--- src/rtl/pingpong_vector_buffer_pkg.sv ---
// Shared defaults and helpers for the ping-pong vector buffer.
package pingpong_vector_buffer_pkg;

    localparam int unsigned DATA_W_DEF = 8;
    localparam int unsigned DEPTH_DEF  = 32;
    localparam int unsigned NUM_BANKS  = 2;

    // Address width for n entries, never less than one bit.
    function automatic int unsigned clog2_min1(input int unsigned n);
        return (n <= 2) ? 1 : $clog2(n);
    endfunction

endpackage

--- src/rtl/pingpong_vector_buffer_if.sv ---
// Producer/consumer bus of the ping-pong vector buffer.
interface pingpong_vector_buffer_if
    import pingpong_vector_buffer_pkg::*;
#(
    parameter int unsigned DATA_W = DATA_W_DEF,
    parameter int unsigned DEPTH  = DEPTH_DEF
);
    localparam int unsigned ADDR_W = clog2_min1(DEPTH);

    logic              flush;
    logic              in_valid;
    logic [DATA_W-1:0] in_data;
    logic              in_ready;
    logic              vec_ready;
    logic              rd_en;
    logic [ADDR_W-1:0] rd_addr;
    logic [DATA_W-1:0] rd_data;
    logic              rd_valid;
    logic              rd_release;
    logic [ADDR_W-1:0] wr_count;
    logic [1:0]        full_banks;

    // Environment side: producer, consumer and flush control.
    modport master (
        output flush, in_valid, in_data, rd_en, rd_addr, rd_release,
        input  in_ready, vec_ready, rd_data, rd_valid, wr_count, full_banks
    );

    // Buffer side.
    modport slave (
        input  flush, in_valid, in_data, rd_en, rd_addr, rd_release,
        output in_ready, vec_ready, rd_data, rd_valid, wr_count, full_banks
    );

endinterface

--- src/rtl/pvb_bank_ram.sv ---
// One bank: DEPTH x DATA_W array, one write port, one registered read port.
module pvb_bank_ram
    import pingpong_vector_buffer_pkg::*;
#(
    parameter int unsigned DATA_W = DATA_W_DEF,
    parameter int unsigned DEPTH  = DEPTH_DEF
)(
    input  logic                           clk,
    input  logic                           reset,
    input  logic                           clr,
    input  logic                           we,
    input  logic [clog2_min1(DEPTH)-1:0]   waddr,
    input  logic [DATA_W-1:0]              wdata,
    input  logic                           re,
    input  logic [clog2_min1(DEPTH)-1:0]   raddr,
    output logic [DATA_W-1:0]              rdata
);

    logic [DATA_W-1:0] mem [DEPTH];

    // Array write; contents are deliberately not reset.
    always_ff @(posedge clk) begin
        if (we) begin
            mem[waddr] <= wdata;
        end
    end

    // Read register; cleared so the output is defined after reset/flush.
    always_ff @(posedge clk or posedge reset) begin
        if (reset) begin
            rdata <= '0;
        end else if (clr) begin
            rdata <= '0;
        end else if (re) begin
            rdata <= mem[raddr];
        end
    end

endmodule

--- src/rtl/pingpong_vector_buffer.sv ---
// Two-bank vector buffer: serial fill of one bank while the other is read.
module pingpong_vector_buffer
    import pingpong_vector_buffer_pkg::*;
#(
    parameter int unsigned DATA_W = DATA_W_DEF,
    parameter int unsigned DEPTH  = DEPTH_DEF
)(
    input  logic                    clk,
    input  logic                    reset,
    pingpong_vector_buffer_if.slave bus
);

    localparam int unsigned ADDR_W = clog2_min1(DEPTH);

    logic [NUM_BANKS-1:0] bank_full;
    logic [NUM_BANKS-1:0] bank_full_nxt;
    logic                 wr_bank;
    logic                 rd_bank;
    logic [ADDR_W-1:0]    wr_cnt;
    logic                 rd_valid_q;
    logic                 rd_sel_q;
    logic                 rd_oob_q;

    logic                 in_ready_c;
    logic                 vec_ready_c;
    logic                 accept;
    logic                 wr_last;
    logic                 rd_accept;
    logic                 release_ok;
    logic                 addr_oob;

    logic [NUM_BANKS-1:0] bank_we;
    logic [NUM_BANKS-1:0] bank_re;
    logic [DATA_W-1:0]    bank_q [NUM_BANKS];

    // Handshake qualifiers; flush overrides every request in its cycle.
    assign in_ready_c  = !bank_full[wr_bank];
    assign vec_ready_c = bank_full[rd_bank];
    assign accept      = bus.in_valid && in_ready_c && !bus.flush;
    assign wr_last     = accept && (wr_cnt == ADDR_W'(DEPTH - 1));
    assign rd_accept   = bus.rd_en && vec_ready_c && !bus.flush;
    assign release_ok  = bus.rd_release && vec_ready_c && !bus.flush;

    // Out-of-range read addresses only exist when DEPTH is not a power of two.
    generate
        if (DEPTH == (2 ** ADDR_W)) begin : g_pow2
            assign addr_oob = 1'b0;
        end else begin : g_npow2
            assign addr_oob = (32'(bus.rd_addr) >= DEPTH);
        end
    endgenerate

    // Fill and release touch different banks, so both can apply together.
    always_comb begin
        bank_full_nxt = bank_full;
        if (wr_last) begin
            bank_full_nxt[wr_bank] = 1'b1;
        end
        if (release_ok) begin
            bank_full_nxt[rd_bank] = 1'b0;
        end
    end

    // Pointers, write counter and read-side status.
    always_ff @(posedge clk or posedge reset) begin
        if (reset) begin
            bank_full  <= '0;
            wr_bank    <= 1'b0;
            rd_bank    <= 1'b0;
            wr_cnt     <= '0;
            rd_valid_q <= 1'b0;
            rd_sel_q   <= 1'b0;
            rd_oob_q   <= 1'b0;
        end else if (bus.flush) begin
            bank_full  <= '0;
            wr_bank    <= 1'b0;
            rd_bank    <= 1'b0;
            wr_cnt     <= '0;
            rd_valid_q <= 1'b0;
            rd_sel_q   <= 1'b0;
            rd_oob_q   <= 1'b0;
        end else begin
            bank_full  <= bank_full_nxt;
            rd_valid_q <= rd_accept;
            if (accept) begin
                wr_cnt <= wr_last ? '0 : wr_cnt + ADDR_W'(1);
            end
            if (wr_last) begin
                wr_bank <= ~wr_bank;
            end
            if (release_ok) begin
                rd_bank <= ~rd_bank;
            end
            if (rd_accept) begin
                rd_sel_q <= rd_bank;
                rd_oob_q <= addr_oob;
            end
        end
    end

    // Bank instances; only the addressed bank's read register updates.
    generate
        for (genvar b = 0; b < NUM_BANKS; b++) begin : g_bank
            assign bank_we[b] = accept && (wr_bank == 1'(b));
            assign bank_re[b] = rd_accept && !addr_oob && (rd_bank == 1'(b));

            pvb_bank_ram #(
                .DATA_W (DATA_W),
                .DEPTH  (DEPTH)
            ) u_bank (
                .clk    (clk),
                .reset  (reset),
                .clr    (bus.flush),
                .we     (bank_we[b]),
                .waddr  (wr_cnt),
                .wdata  (bus.in_data),
                .re     (bank_re[b]),
                .raddr  (bus.rd_addr),
                .rdata  (bank_q[b])
            );
        end
    endgenerate

    // Output mapping.
    assign bus.in_ready   = in_ready_c;
    assign bus.vec_ready  = vec_ready_c;
    assign bus.rd_valid   = rd_valid_q;
    assign bus.rd_data    = rd_oob_q ? '0 : bank_q[rd_sel_q];
    assign bus.wr_count   = wr_cnt;
    assign bus.full_banks = {1'b0, bank_full[0]} + {1'b0, bank_full[1]};

endmodule
--- src/flat_wrapper.sv ---
// flat-port wrapper written by rule: the top's interface ports become plain ports
module pingpong_vector_buffer_flat import pingpong_vector_buffer_pkg::*;
#(
    parameter int unsigned DATA_W = DATA_W_DEF,
    parameter int unsigned DEPTH  = DEPTH_DEF
)
  (clk, reset, bus_flush, bus_in_valid, bus_in_data, bus_rd_en, bus_rd_addr, bus_rd_release, bus_in_ready, bus_vec_ready, bus_rd_data, bus_rd_valid, bus_wr_count, bus_full_banks);
  pingpong_vector_buffer_if #(.DATA_W(DATA_W), .DEPTH(DEPTH)) bus_i ();
  input  logic clk;
  input  logic reset;
  input wire logic [$bits(bus_i.flush)-1:0] bus_flush;
  input wire logic [$bits(bus_i.in_valid)-1:0] bus_in_valid;
  input wire logic [$bits(bus_i.in_data)-1:0] bus_in_data;
  input wire logic [$bits(bus_i.rd_en)-1:0] bus_rd_en;
  input wire logic [$bits(bus_i.rd_addr)-1:0] bus_rd_addr;
  input wire logic [$bits(bus_i.rd_release)-1:0] bus_rd_release;
  output wire logic [$bits(bus_i.in_ready)-1:0] bus_in_ready;
  output wire logic [$bits(bus_i.vec_ready)-1:0] bus_vec_ready;
  output wire logic [$bits(bus_i.rd_data)-1:0] bus_rd_data;
  output wire logic [$bits(bus_i.rd_valid)-1:0] bus_rd_valid;
  output wire logic [$bits(bus_i.wr_count)-1:0] bus_wr_count;
  output wire logic [$bits(bus_i.full_banks)-1:0] bus_full_banks;
  assign bus_i.flush = bus_flush;
  assign bus_i.in_valid = bus_in_valid;
  assign bus_i.in_data = bus_in_data;
  assign bus_i.rd_en = bus_rd_en;
  assign bus_i.rd_addr = bus_rd_addr;
  assign bus_i.rd_release = bus_rd_release;
  assign bus_in_ready = bus_i.in_ready;
  assign bus_vec_ready = bus_i.vec_ready;
  assign bus_rd_data = bus_i.rd_data;
  assign bus_rd_valid = bus_i.rd_valid;
  assign bus_wr_count = bus_i.wr_count;
  assign bus_full_banks = bus_i.full_banks;
  pingpong_vector_buffer #(.DATA_W(DATA_W), .DEPTH(DEPTH)) u_core (.clk(clk), .reset(reset), .bus(bus_i));
endmodule
--- config.mk ---
export PLATFORM = asap7
export DESIGN_NAME = pingpong_vector_buffer_flat
export DESIGN_NICKNAME = d
export VERILOG_FILES = /design/src/rtl/pingpong_vector_buffer_pkg.sv /design/src/rtl/pingpong_vector_buffer_if.sv /design/src/rtl/pvb_bank_ram.sv /design/src/rtl/pingpong_vector_buffer.sv /design/src/flat_wrapper.sv
export SDC_FILE = /design/constraint.sdc
export NUM_CORES = 1
export LEC_CHECK = 0
export BUFFER_PORTS_ARGS = -buffer_cell BUFx2_ASAP7_75t_R
export CORE_MARGIN = 1.5
export CORE_UTILIZATION = 62
export CORNER = BC
export CTS_BUF_LIST = BUFx8_ASAP7_75t_R
export DETAILED_ROUTE_END_ITERATION = 16
export PLACE_DENSITY = 0.83
export RECOVER_POWER = 50
export SETUP_SLACK_MARGIN = 15.0
export SLEW_MARGIN = 5
export SYNTH_ARGS = -nofsm -noshare
export SYNTH_HDL_FRONTEND = slang
export SYNTH_SLANG_ARGS = --single-unit
--- constraint.sdc ---
# times in ps, capacitances in fF
create_clock -name clk -period 250 [get_ports clk]
set_input_delay 12.5 -clock clk [delete_from_list [all_inputs] [get_ports clk]]
set_output_delay 12.5 -clock clk [all_outputs]
set_load 2 [all_outputs]
# Yosys cells after proc, flatten, opt, wreduce, memory -nomap -nowiden
# Memory sizes are Yosys's and may differ from the RTL's.
# Cells that the tools add are included.
# word_totals
register_bits	28
ram_bits	512
inputBits	19
out_inout_bits	18
wordCells	81
n_memories	2
# op_classes
n_addsub	2
n_lt_le_gt_ge	5
n_eq_ne	1
muxes	35
bitwise_logic	6
n_reduce_logical	21
# mem_list
name	words	width	read_ports	rd_ports_with_merged_regs	write_ports	line_no	rtl
u_core.g_bank[0].u_bank.mem	32	8	1	0	1	pvb_bank_ram.sv:19	logic [DATA_W-1:0] mem [DEPTH];
u_core.g_bank[1].u_bank.mem	32	8	1	0	1	pvb_bank_ram.sv:19	
# op_table
operator	count
8-bit two-way mux	8
1-bit two-way mux	19
5-bit two-way mux	3
1-bit logical AND	13
2-bit nonzero test	6
2-bit two-way mux	3
5-bit by 1-bit adder with 5-bit output (second input constant)	1
5-bit == test (second input constant)	1
1-bit by 2-bit less-than comparator with 1-bit output (second input constant)	2
1-bit by 1-bit adder with 2-bit output	1
2-bit bitwise AND	1
1-bit demux with 1-bit select	2
1-bit >= comparator (second input constant)	2
2-bit >= comparator (second input constant)	1
1-bit zero test	2
1-bit inverter	2
1-bit inverter with 2-bit output	1
2-bit inverter	1
2-bit bitwise OR	1

# Logic depth before layout (Yosys ltp)
# Gate-level depths: netlist of the first run.
# depth
depth_word	10
mapped_depth	9
ltp_nobuf	6

# Hierarchy
# From an unflattened synthesis of the first run, not the netlist that was laid out.
# hier_totals
hier_cells	2924
area_unflattened_um2	371.265
# modules_own_cells
mod	instances	cells_per_inst	area_each_um2	seq_area_each_um2
pvb_bank_ram (u_core.g_bank[0].u_bank)	1	1426	180.223	77.682
pvb_bank_ram (u_core.g_bank[1].u_bank)	1	1398	178.970	77.682
pingpong_vector_buffer	1	100	12.072	4.170

# Worst setup path after synthesis of the first run
# Ideal clock, no wire load.
# synth_timing
path_kind	register to register
from	reg u_core.wr_bank
to	mem u_core.g_bank[0].u_bank.mem[22][5] (netlist name)
setup_time_ps	15.1
arrival_ps	203.0
required_time_ps	234.9
path_slack_ps	32.0
path_stages_with_launch	9
path_buffers	2
synth_period_minus_slack_ps	218.0
path_cell_list	DFFASRHQNx1 NAND2x1 OR3x1 OR3x2 OR2x2 BUFx4f BUFx4f NAND2x1 OA21x2
# synth_via
elab_chain_len	8
word_cells_on_any_way	9
classes_between	mux: 4; bitwise: 1; reduce/logical: 4
# synth_rtl
item	line_no	rtl
from (decl)	pingpong_vector_buffer.sv:17	logic wr_bank;
from (signal assigned)	pingpong_vector_buffer.sv:89	wr_bank <= ~wr_bank;
1-bit two-way mux (not written as such) (2 in a row)	pingpong_vector_buffer.sv:37	assign in_ready_c = !bank_full[wr_bank];
1-bit zero test	pingpong_vector_buffer.sv:37	
1-bit logical AND (2 in a row)	pingpong_vector_buffer.sv:39	assign accept = bus.in_valid && in_ready_c && !bus.flush;
1-bit logical AND (*)	pingpong_vector_buffer.sv:104	assign bank_we[b] = accept && (wr_bank == 1'(b));
1-bit two-way mux (*)	pvb_bank_ram.sv:23	if (we) begin
1-bit two-way mux (not written as such) (*)	pvb_bank_ram.sv:24	mem[waddr] <= wdata;
to (decl)	pvb_bank_ram.sv:19	
# Mark *: on every way between the ends. The rest lies on a longest branch, timed or not. The select of a mux whose other input is x is not followed.

# Worst setup path after layout of the first run
# layout_timing
from	reg u_core.bank_full[0]
to	mem u_core.g_bank[0].u_bank.mem[30][1] (netlist name)
# layout_via
elab_chain_len	8
# layout_rtl
item	line_no	rtl
from (decl)	pingpong_vector_buffer.sv:15	logic [NUM_BANKS-1:0] bank_full;
from (signal assigned)	pingpong_vector_buffer.sv:83	bank_full <= bank_full_nxt;
1-bit two-way mux (not written as such) (2 in a row)	pingpong_vector_buffer.sv:37	
1-bit zero test	pingpong_vector_buffer.sv:37	
1-bit logical AND (2 in a row)	pingpong_vector_buffer.sv:39	
1-bit logical AND	pingpong_vector_buffer.sv:104	
1-bit two-way mux	pvb_bank_ram.sv:23	
1-bit two-way mux (not written as such)	pvb_bank_ram.sv:24	
# No other way between the ends. The select of a mux whose other input is x is not followed.

==> qor.csv, run 1 <==
stage,metric,value,unit
routing,drc_errors,0,
logic_synthesis,yosys-top-cells-count,"647 x AO21x1, 512 x DFFHQNx1, 441 x NOR2x1",
clock_tree,cts_tree,built,
logic_synthesis,synth_xor_area_frac,0.00176,
floorplan,rows,89,
logic_synthesis,ys_ff_latch,539,
clock_tree,clockBufferDepth,3,
global_routing,grt_pass1_wl,11700,µm
flow_run,drv_cap,0,
routing,post_drt_wl_per_cell,2.54,µm
clock_tree,numCtsBuffers,59,
logic_synthesis,synth_comb_area_leader,compound AO/OA/AOI/OAI gates,
clock_tree,clock_latency,70,ps
timing,maxSlewViolCount,0,
routing,drt-total-wl,7680,µm
clock_tree,cts-root-buf,BUFx8,
floorplan,ios,37,
critical_path,start_kind,register,
timing,fin_setup_tns,0,ps
timing,hold_viol,0,
place,portBuffers,36,
timing,worst_pin_slew,183,ps
routing,drtIter0Drc,731,
routing,vias,24600,
final_layout,num_antenna_cells,0,
critical_path,cp_max_fo,16,
timing,setup_violations,0,
timing,layout_min_cycle_time,235,ps
pwr,switchingPower,1.59,mW
pwr,clkPwrFrac,0.362,
logic_synthesis,synth_cell_type_count,39,
pwr,sw_frac_of_total,0.241,
logic_synthesis,yosysTopAreaCellShare,0.410,
global_routing,overflow,0,
logic_synthesis,syn-cell-area,364,µm²
floorplan,die-area,742,µm²
final_layout,finalNetCount,2821,
floorplan,initial_core_util,0.627,
floorplan,core,581,µm²
timing,min_period_over_period,0.940,
clock_tree,htreeDepth,2,
pwr,comb_power_share,0.108,
global_routing,grt_use_total,0.121,
pwr,intPower,5.01,mW
clock_tree,cts-resized-gates,0,
logic_synthesis,syn-mean-instance-area,0.130,µm²
logic_synthesis,synthTopCellsByArea,"DFFHQNx1 41%, AO21x1 16%, NOR2x1 11%",
logic_synthesis,ys_seq_area_frac,0.438,
global_routing,grt_max_degree,75,
logic_synthesis,synth_simple_gate_area_share,0.229,
pwr,seqPwrFrac,0.530,
clock_tree,cts.clk_slew.worst_paths,13,ps
routing,vias_per_cell,8.14,
critical_path,crit_path_end_kind,register,
timing,fin_skew,5.03,ps
logic_synthesis,postSynth.asyncResetShare,0.0501,
logic_synthesis,ys_warn_count,1,
pwr,p_leak,242,nW
floorplan,die_y,27.2,µm
worst_hold_path,hold_path_class,primary input to register,
logic_synthesis,yosysTopAreaCell,DFFHQNx1,
run_status,status,"complete, no violations",
routing,dr.pass1.iters,4,
critical_path,cp.required,316,ps
final_layout,syn_to_final_growth,3.37,%
critical_path,cp_data_arrival_time,301,ps
logic_synthesis,synth_compound_area_frac,0.263,
logic_synthesis,netlist_instances,2809,
critical_path,path_class,register to register,
logic_synthesis,ys.flop_type,DFFHQNx1,
place,place.gp.congestion,0.616,
timing,rsz0062_at_grt,true,
logic_synthesis,synth_fa_ha_area_frac,0,
place,hpwl,5040,µm
routing,route.antenna.remaining_nets,0,
timing,max_freq,4260,MHz
timing,maxSlewHeadroom,0.428,
global_routing,grt_pass1_vias,21900,
pwr,powerDensity,17500,nW/µm²
logic_synthesis,synth.most_common_cell,AO21x1,
final_layout,drive_gt1_frac,0.254,
pwr,peakVddDrop,0.00533,V
timing,hold_ws,3.09,ps
clock_tree,cts_sinks,539,
floorplan,die_w,27.2,µm
-- power groups by stage --
stage / logic, mW / registers (mW) / clock network (mW)
3_5_place_dp: 0.692 / 3.60 / 0
3_3_place_gp: 0.686 / 3.60 / 0
4_1_cts: 0.707 / 3.50 / 2.39
6_report: 0.713 / 3.50 / 2.39
2_1_floorplan: 0.620 / 3.59 / 0
5_1_grt: 0.737 / 3.51 / 2.50
-- cell type report --
class	count	area [µm²]
Sequential cell	539	160
Multi-Input combinational cell	1916	179
Timing Repair Buffer	165	14.5
Inverter	94	4.21
Tap cell	178	5.19
Tie cell	27	1.18
Clock inverter	35	1.59
Clock buffer	68	11.9
Fill cell	2821	205
-- layout by cell type (no fill, tap or decap), types with 3 or more instances in the layout --
cell | Yosys | layout
OAI22x1 | 3 | 3
INVx1 | 89 | 121
BUFx8 | 0 | 68
BUFx6f | 4 | 19
AND3x1 | 30 | 31
AO221x1 | 9 | 9
DFFHQNx1 | 512 | 512
AND2x2 | 206 | 221
DFFASRHQNx1 | 27 | 27
AND4x1 | 4 | 4
OR2x2 | 12 | 12
OA21x2 | 139 | 139
XNOR2x2 | 3 | 3
OR3x1 | 34 | 35
OR5x1 | 4 | 4
OR3x2 | 4 | 3
AO32x1 | 13 | 13
AO22x1 | 47 | 47
NOR2x1 | 441 | 443
NOR2x2 | 10 | 8
NAND2x1 | 160 | 160
OAI21x1 | 31 | 31
OA211x2 | 72 | 72
BUFx2 | 162 | 97
INVx2 | 3 | 6
TIEHIx1 | 1 | 27
AO222x2 | 19 | 19
BUFx3 | 85 | 47
AO21x1 | 647 | 647
OR4x1 | 8 | 8
-- path summary, 6_finish.rpt --
path                                             startpoint                                  to  slack [ps]  depth (start not counted)
max in group asynchronous                             reset              u_core.bus.wr_count[4]         207                          4
setup / recovery                        u_core.bank_full[0]  u_core.g_bank[0].u_bank.mem[30][1]          15                          6
setup reg to reg                        u_core.bank_full[0]  u_core.g_bank[0].u_bank.mem[30][1]          15                          6
min in group asynchronous                             reset                 u_core.bus.rd_valid          11                          4
hold / removal                               bus_in_data[5]  u_core.g_bank[0].u_bank.mem[10][5]           3                          3
hold reg to reg            u_core.g_bank[1].u_bank.rdata[7]    u_core.g_bank[1].u_bank.rdata[7]          39                          1
-- per-layer routing --
| layer | wire (µm) | share of wire | GRT usage |
|---|---|---|---|
| M2 | 2760 | 0.36 | 0.301 |
| M3 | 3630 | 0.47 | 0.240 |
| M4 | 1170 | 0.15 | 0.0367 |
| M5 | 115 | 0.015 | 0.0159 |
| M6 | 0 | 0 | 0 |
| M7 | 0 | 0 | 0 |
-- timing repair --
item                       in CTS  in global routing
hold endpoints to repair      183                  4
setup endpoints to repair       0                 21
hold buffers                   37                  1
setup buffers                   0                  2
-- registers in the layout, summed over array words and instances (netlist names) --
register	flops
u_core.bus.wr_count	5
u_core.g_bank.u_bank.rdata	16
u_core.rd_bank	1
u_core.g_bank.u_bank.mem	512
u_core.bank_full	2
u_core.wr_bank	1
u_core.bus.rd_valid	1
u_core.rd_sel_q	1
-- stage by stage --
step,setup slack [ps],instance area [µm²],utilization,std cells,total power [mW]
2_1_floorplan,32.0,366,-,2835,4.21
3_3_place_gp,19.8,362,0.622,2879,4.29
3_5_place_dp,18.5,362,0.622,2879,4.29
4_1_cts,19.3,378,0.650,3019,6.60
5_1_grt,9.30,377,0.648,3022,6.74
6_report,15.0,377,0.648,3022,6.61
-- critical path: stages (launching register included) --
cell and delay, ps:
DFFASRHQNx1 56, NAND2x1 15, OR3x1 31, OR3x2 36, NOR2x1 52, NOR2x1 16, AO21x1 18
-- kinds of logic after synthesis --
family / count (synthesis)
compound gates: 982
other cells: 1
flops: 539
buf+inv: 353
simple gates: 930
xor+xnor: 4
No activity file was read; power rests on OpenSTA's default activity.
==> inputs of run 2 (changes only) <==
CORE_UTILIZATION = 58   (was 62)
PLACE_DENSITY = 0.82   (was 0.83)
SYNTH_HIERARCHICAL = 1   (was default)
SYNTH_MINIMUM_KEEP_SIZE = 0   (was default)
clock period = 210 ps   (was 250 ps; I/O delays follow)
==> run 2 against run 1 <==
  * Global-route usage increased by 0.41 points
  * Utilization up 1.1 points
  * Non-clock buffer count increased by 120
  * Synthesized cell count is 4.1% higher
  * The flow now finishes with violations (setup timing)
  * Critical endpoint is now u_core/g_bank[0].u_bank/mem[10][4]
==> qor.csv, run 2 <==
stage,metric,value,unit,change
run_status,status,"finished, violations left",,
run_status,violations,setup timing,,
routing,drtIter0Drc,689,,-5.7%
critical_path,start_kind,register,,
final_layout,finalNetCount,3106,,+10%
timing,min_period_over_period,1.06,,+0.122
logic_synthesis,synth_cell_type_count,39,,unchanged
final_layout,final_util,0.660,,+0.0115
timing,maxSlewHeadroom,0.589,,+0.161
place,hpwl,5400,µm,+7.2%
logic_synthesis,postSynth.asyncResetShare,0.0501,,unchanged
logic_synthesis,ys_ff_latch,539,,unchanged
clock_tree,clock_latency,71,ps,about the same
logic_synthesis,syn-cell-area,371,µm²,+1.9%
place,portBuffers,36,,unchanged
floorplan,die-area,801,µm²,+7.9%
routing,wl_m4,1150,µm,-1.5%
floorplan,die_y,28.3,µm,+3.9%
global_routing,grt_pass1_wl,13100,µm,+12%
global_routing,grt_use_total,0.126,,+0.00408
worst_hold_path,holdPathEnd,u_core/g_bank[1].u_bank/mem[16][5],,
clock_tree,htreeDepth,2,,unchanged
worst_hold_path,hold_path_class,primary input to register,,
critical_path,cp.required,269,ps,-46 ps
logic_synthesis,ys_seq_area_frac,0.430,,-0.00799
pwr,p_leak,303,nW,+25%
floorplan,core,635,µm²,+9.2%
routing,drc_errors,0,,unchanged
final_layout,layout_commonest_cell,DFFHQNx1,,
final_layout,largest_reg_flops,512,,unchanged
clock_tree,clockBufferDepth,3,,unchanged
logic_synthesis,synthTopCellsByArea,"DFFHQNx1 40%, NAND2x1 12%, AO21x1 8.5%",,
critical_path,cp_data_arrival_time,282,ps,-18 ps
clock_tree,cts_sinks,539,,unchanged
final_layout,syn_to_final_growth,12.7,%,
global_routing,grt_max_degree,68,,-9.3%
worst_hold_path,whs_path_depth,4,,+1
logic_synthesis,synth.most_common_cell,DFFHQNx1,,
pwr,peakVddDrop,0.00734,V,+38%
timing,rsz0062_at_grt,true,,
final_layout,num_antenna_cells,0,,unchanged
logic_synthesis,yosysTopAreaCellShare,0.402,,-0.00748
routing,vias,27200,,+10%
routing,route.antenna.remaining_nets,0,,unchanged
final_layout,layout_common_cells,"512 x DFFHQNx1, 449 x NAND2x1, 360 x AO21x1, 268 x OA21x2, 231 x INVx1",,
critical_path,cp_max_fo,8,,-8
floorplan,initial_core_util,0.585,,-0.0419
final_layout,drive_gt1_frac,0.345,,+0.0916
flow_run,drv_cap,0,,unchanged
routing,dr.pass1.iters,4,,unchanged
floorplan,rows,93,,+4.5%
global_routing,grt_pass1_vias,24500,,+12%
logic_synthesis,ys.flop_type,DFFHQNx1,,
timing,hold_viol,0,,unchanged
timing,worst_pin_slew,131,ps,-51.6 ps
place,place.gp.congestion,0.587,,-4.8%
floorplan,die_w,28.3,µm,+3.9%
timing,layout_min_cycle_time,223,ps,-12.0 ps
clock_tree,cts-root-buf,BUFx8,,
routing,vias_per_cell,8.08,,-0.81%
final_layout,largest-register,u_core/g_bank.u_bank/mem,,
pwr,powerDensity,18900,nW/µm²,+8.0%
timing,max_freq,4480,MHz,+5.4%
critical_path,path_class,register to register,,
routing,dr_wl_m3,4550,µm,+25%
logic_synthesis,netlist_instances,2924,,+4.1%
critical_path,reg2reg_depth,9,,+3
routing,drt-total-wl,8850,µm,+15%
pwr,p_total,7.92,mW,+20%
routing,wl_m2,2860,µm,+3.5%
floorplan,ios,37,,unchanged
worst_hold_path,min_from,bus_in_data[5],,
logic_synthesis,yosys-top-cells-count,"512 x DFFHQNx1, 501 x NAND2x1, 360 x AO21x1",,
final_layout,nFillCells,2795,,-0.92%
logic_synthesis,syn-mean-instance-area,0.127,µm²,-2.1%
critical_path,rr_startpoint,u_core/wr_bank,,
timing,maxSlewViolCount,0,,unchanged
critical_path,crit_path_end_kind,register,,
logic_synthesis,ys_warn_count,35,,+34
timing,fin_skew,6.53,ps,+1.50 ps
clock_tree,numCtsBuffers,58,,-1.7%
logic_synthesis,yosysTopAreaCell,DFFHQNx1,,
final_layout,multi_input_area,195,µm²,+8.9%
clock_tree,cts_tree,built,,
critical_path,r2r_slack,-13,ps,-28 ps
global_routing,overflow,0,,unchanged
routing,post_drt_wl_per_cell,2.63,µm,+3.6%
final_layout,ff_latch_area,160,µm²,unchanged
critical_path,reg2reg_to,u_core/g_bank[0].u_bank/mem[10][4],,
timing,setup_violations,369,,+369
clock_tree,cts.clk_slew.worst_paths,15,ps,+2 ps
timing,setup_slack,-13.0,ps,-28.0 ps
[run 2: layout make-up]
cell class                 count  share of cell area
timing repair buffer         285              0.0751
clock inverter                25             0.00293
clock buffer                  77              0.0322
sequential                   539               0.381
timing repair inverter         1            0.000105
tap                          233              0.0162
multi-input combinational   1948               0.465
inverter                     227              0.0246
tie                           27             0.00282
[run 2: cells by family (layout without fill, tap and decap cells)]
family / count (synthesis) / after routing / synth area share
and+or+nand+nor: 1025 / 1054 / 0.244
xor gates and xnor gates: 1 / 1 / 0.000432
AOI/OAI and AO/OA: 893 / 893 / 0.246
DFF: 539 / 539 / 0.430
buffers and inverters: 463 / 615 / 0.0800
other: 3 / 27 / 0.000353
[run 2: through the flow]
step,hold WS [ps],setup WS (ps),instance area (µm²),TNS (ps),std cells
6_report,3.92,-13.0,419,-1724,3362
5_1_grt,2.00,-15.1,419,-2873,3362
2_1_floorplan,7.77,-1.49,382,-16.2,2948
4_1_cts,0.301,-0.776,412,-6.19,3335
3_5_place_dp,26.8,-7.96,382,-484,3124
3_3_place_gp,26.7,-7.99,382,-261,3124
[run 2: critical path: stages (launching register included)]
cell and delay [ps]:
DFFASRHQNx1 48, BUFx3 17, AND2x4 15, AND3x4 26
AND3x4 27, BUFx6f 15, NAND2x2 7, BUFx6f 18
NAND2x2 11, OA21x2 17
[run 2: routing by layer]
metal	up-vias	part of all wire	track usage
M1	10100	-	-
M2	14700	0.32	0.277
M3	2086	0.51	0.271
M4	227	0.13	0.0313
M5	4	0.032	0.0289
M6	0	0.00034	0
M7	-	0	0
[run 2: power breakdown]
part / switching [mW] / leakage [nW] / internal [mW] / total (mW)
logic: 0.430 / 219 / 0.388 / 0.818
registers: 0.0867 / 71.1 / 3.95 / 4.04
clock network: 1.39 / 12.3 / 1.68 / 3.06
total: 1.91 / 303 / 6.02 / 7.92
[run 2: how the worst max path moves through the flow]
stage	start	end	slack, ps	cells past startpoint
floorplan	u_core/wr_bank	u_core/g_bank[1].u_bank/mem[19][5]	-1	9
detailed placement	u_core/wr_bank	u_core/g_bank[1].u_bank/mem[19][0]	-8	7
global placement	u_core/wr_bank	u_core/g_bank[1].u_bank/mem[19][0]	-8	7
finish	u_core/wr_bank	u_core/g_bank[0].u_bank/mem[10][4]	-13	9
CTS	u_core/bus.wr_count[2]	u_core/g_bank[1].u_bank/mem[8][7]	-0.8	6
global route	u_core/wr_bank	u_core/g_bank[0].u_bank/mem[10][4]	-15	9
[run 2: what timing repair did]
item	4_1_cts	5_1_grt
gates resized for setup	123	77
gates cloned	29	13
hold buffers	45	0
setup buffers	35	14
endpoints found under the hold margin	319	0
endpoints found under the setup margin	515	528
pin swaps	36	20
==> inputs of run 3 (changes only) <==
ABC_AREA = 1   (was default)
HOLD_SLACK_MARGIN = 2.0   (was default)
PLACE_DENSITY = 0.81   (was 0.82)
==> run 3 against run 2 <==
  * The flow still finishes with violations (setup timing)
  * Worst hold slack improved by 3.3 ps
  * Synthesized area increased by 9.0%
  * Total power increased by 9.3%
  * Maximum frequency decreased by 3.0%
  * Synthesized cell count increased by 7.8%
==> qor.csv, run 3 <==
stage,metric,value,unit,change
final_layout,layout_commonest_cell,NAND2x1,,
timing,min_period_over_period,1.10,,+0.0332
logic_synthesis,synth.most_common_cell,NAND2x1,,
clock_tree,cts_sinks,539,,unchanged
routing,drc_errors,0,,unchanged
final_layout,drive_gt1_frac,0.288,,-0.0569
clock_tree,cts.clk_slew.worst_paths,13,ps,-2 ps
critical_path,reg2reg_depth,11,,+2
final_layout,finalNetCount,3383,,+8.9%
timing,setup_slack,-20.0,ps,-6.98 ps
critical_path,r2r_slack,-20,ps,-7 ps
clock_tree,numCtsBuffers,59,,+1.7%
logic_synthesis,syn-cell-area,405,µm²,+9.0%
final_layout,layout_common_cells,"653 x NAND2x1, 512 x DFFHQNx1, 421 x OA21x2, 289 x AO21x1, 284 x NOR2x1",,
final_layout,final_util,0.644,,-0.0154
clock_tree,clockBufferDepth,3,,unchanged
timing,fin_skew,5.78,ps,-0.753 ps
flow_run,drv_cap,0,,unchanged
routing,vias_per_cell,7.71,,-4.6%
pwr,seqPwrFrac,0.498,,-0.012
pwr,p_total,8.66,mW,+9.3%
floorplan,initial_core_util,0.586,,+0.00130
timing,setup_violations,521,,+41%
global_routing,grt_max_degree,59,,-13%
final_layout,fin_area,445,µm²,+6.2%
pwr,powerDensity,19500,nW/µm²,+2.9%
timing,rsz0062_at_grt,true,,
place,placedInstanceArea,414,µm²,+8.3%
routing,drtIter0Drc,428,,-38%
critical_path,cp_cell_sequence,BUFx3 -> INVx4 -> NAND2x2 -> AOI21x1 -> AND2x4 -> AND3x4 -> BUFx6f -> BUFx6f -> NAND2x2 -> NOR2x1 -> AO21x1,,
worst_hold_path,hold_path_class,primary input to register,,
timing,maxSlewViolCount,0,,unchanged
routing,vias,28200,,+3.7%
pwr,sw_frac_of_total,0.271,,+0.0306
place,hpwl,5910,µm,+9.3%
clock_tree,htreeDepth,2,,unchanged
logic_synthesis,synthTopCellsByArea,"DFFHQNx1 37%, NAND2x1 14%, OA21x2 11%",,
logic_synthesis,yosys-top-cells-count,"639 x NAND2x1, 512 x DFFHQNx1, 421 x OA21x2",,
run_status,violations,setup timing,,
critical_path,critPathLaunch,u_core/wr_bank,,
critical_path,cp_data_arrival_time,294,ps,+12 ps
timing,hold_ws,7.18,ps,+3.26 ps
logic_synthesis,ys_warn_count,35,,unchanged
floorplan,rows,97,,+4.3%
floorplan,die_y,29.4,µm,+3.9%
logic_synthesis,syn-mean-instance-area,0.128,µm²,+1.1%
floorplan,ios,37,,unchanged
critical_path,path_class,register to register,,
timing,worst_pin_slew,181,ps,+49.0 ps
clock_tree,clock_latency,70,ps,about the same
worst_hold_path,whs_path_depth,6,,+2
critical_path,cp.required,274,ps,+5 ps
critical_path,cp_max_fo,8,,unchanged
logic_synthesis,synth_cell_type_count,33,,-15%
global_routing,grt_use_total,0.126,,about the same
critical_path,reg2reg_to,u_core/g_bank[1].u_bank/mem[22][0],,
final_layout,nFillCells,3255,,+16%
final_layout,largest_reg_flops,512,,unchanged
routing,route.antenna.remaining_nets,0,,unchanged
logic_synthesis,netlist_instances,3152,,+7.8%
place,place_inst,3409,,+9.1%
pwr,comb_power_share,0.163,,+0.060
logic_synthesis,yosysTopAreaCellShare,0.369,,-0.0332
critical_path,rr_startpoint,u_core/wr_bank,,
final_layout,syn_to_final_growth,9.86,%,
pwr,p_leak,305,nW,+0.74%
floorplan,die-area,865,µm²,+8.0%
global_routing,grt_pass1_wl,14000,µm,+7.4%
timing,hold_viol,0,,unchanged
logic_synthesis,ys_ff_latch,539,,unchanged
timing,max_freq,4350,MHz,-3.0%
routing,post_drt_wl_per_cell,2.53,µm,-3.7%
timing,layout_min_cycle_time,230,ps,+6.98 ps
pwr,switchingPower,2.35,mW,+23%
routing,drt-total-wl,9250,µm,+4.6%
place,place.gp.congestion,0.598,,+1.9%
place,portBuffers,36,,unchanged
timing,maxSlewHeadroom,0.436,,-0.153
run_status,status,"finished, violations left",,
global_routing,grt_pass1_vias,25700,,+4.8%
routing,dr.pass1.iters,4,,unchanged
timing,fin_setup_tns,-5330,ps,-3606 ps
logic_synthesis,postSynth.asyncResetShare,0.0501,,unchanged
clock_tree,cts-root-buf,BUFx8,,
pwr,peakVddDrop,0.00948,V,+29%
pwr,clkPwrFrac,0.338,,-0.049
clock_tree,cts_tree,built,,
final_layout,ff_latch_area,160,µm²,unchanged
critical_path,cp_slowest_cell,DFFASRHQNx1,,
final_layout,num_antenna_cells,0,,unchanged
worst_hold_path,min_from,bus_rd_addr[4],,
logic_synthesis,ys_seq_area_frac,0.394,,-0.0355
place,dp_slack,-26.2,ps,-18.2 ps
floorplan,die_w,29.4,µm,+3.9%
floorplan,core,690,µm²,+8.8%
logic_synthesis,yosysTopAreaCell,DFFHQNx1,,
pwr,intPower,6.31,mW,+4.9%
final_layout,multi_input_area,218,µm²,+12%
final_layout,stdcell_count,3653,,+8.7%
critical_path,slowest_delay,42,ps,-7 ps
final_layout,largest-register,u_core/g_bank.u_bank/mem,,
critical_path,start_kind,register,,
global_routing,overflow,0,,unchanged
logic_synthesis,ys.flop_type,DFFHQNx1,,
worst_hold_path,holdPathEnd,u_core/g_bank[0].u_bank/rdata[1],,
critical_path,crit_path_end_kind,register,,
run 3: critical path, delay by kind of cell (launching register included):
family	cells	cell delay [ps]
simple gates	5	83
buf+inv	4	57
flops	1	42
compound gates	2	34
run 3: worst max-delay path by stage:
stage	to	slack (ps)
global route	u_core/g_bank[1].u_bank/mem[13][4]	-22
finish	u_core/g_bank[1].u_bank/mem[22][0]	-20
detailed placement	u_core/g_bank[1].u_bank/mem[22][6]	-26
floorplan	u_core/g_bank[1].u_bank/mem[30][0]	-35
CTS	u_core/g_bank[0].u_bank/mem[7][0]	-8
global placement	u_core/g_bank[1].u_bank/mem[22][6]	-26
run 3: power groups by stage:
stage	combinational, mW	clock (mW)	sequential [mW]
after global placement	1.31	0	4.43
final	1.41	2.93	4.31
after global routing	1.46	3.06	4.32
after detailed placement	1.32	0	4.44
after floorplan	1.15	0	4.43
after CTS	1.40	2.93	4.31
run 3: cells by family (layout without fill, tap and decap cells):
family / count (synthesis) / in the layout / synth area share
xor gates and xnor gates: 4 / 4 / 0.00159
and+or+nand+nor: 1050 / 1093 / 0.241
AOI/OAI and AO/OA: 1076 / 1076 / 0.280
DFF: 539 / 539 / 0.394
buffers and inverters: 480 / 671 / 0.0827
other: 3 / 27 / 0.000324
run 3: area by class of cell:
class	count	area share
timing repair buffer	311	0.0734
clock buffer	70	0.0275
multi-input combinational	2173	0.491
clock inverter	37	0.00443
sequential	539	0.359
tap	243	0.0159
inverter	253	0.0259
tie	27	0.00266
run 3: layer usage:
metal / GRT usage / up-vias / wire, µm
M1: - / 10600 / -
M2: 0.300 / 15400 / 3250
M3: 0.260 / 1948 / 4580
M4: 0.0309 / 158 / 1250
M5: 0.0194 / 0 / 169
M6: 0 / 0 / 0
M7: 0 / - / 0
run 3: what timing repair did:
action,in CTS,in global routing
setup endpoints to repair,541,542
pin swaps,60,23
gates resized for setup,82,19
hold buffers,45,0
cloned,51,4
endpoints found under the hold margin,246,0
setup buffers,29,8
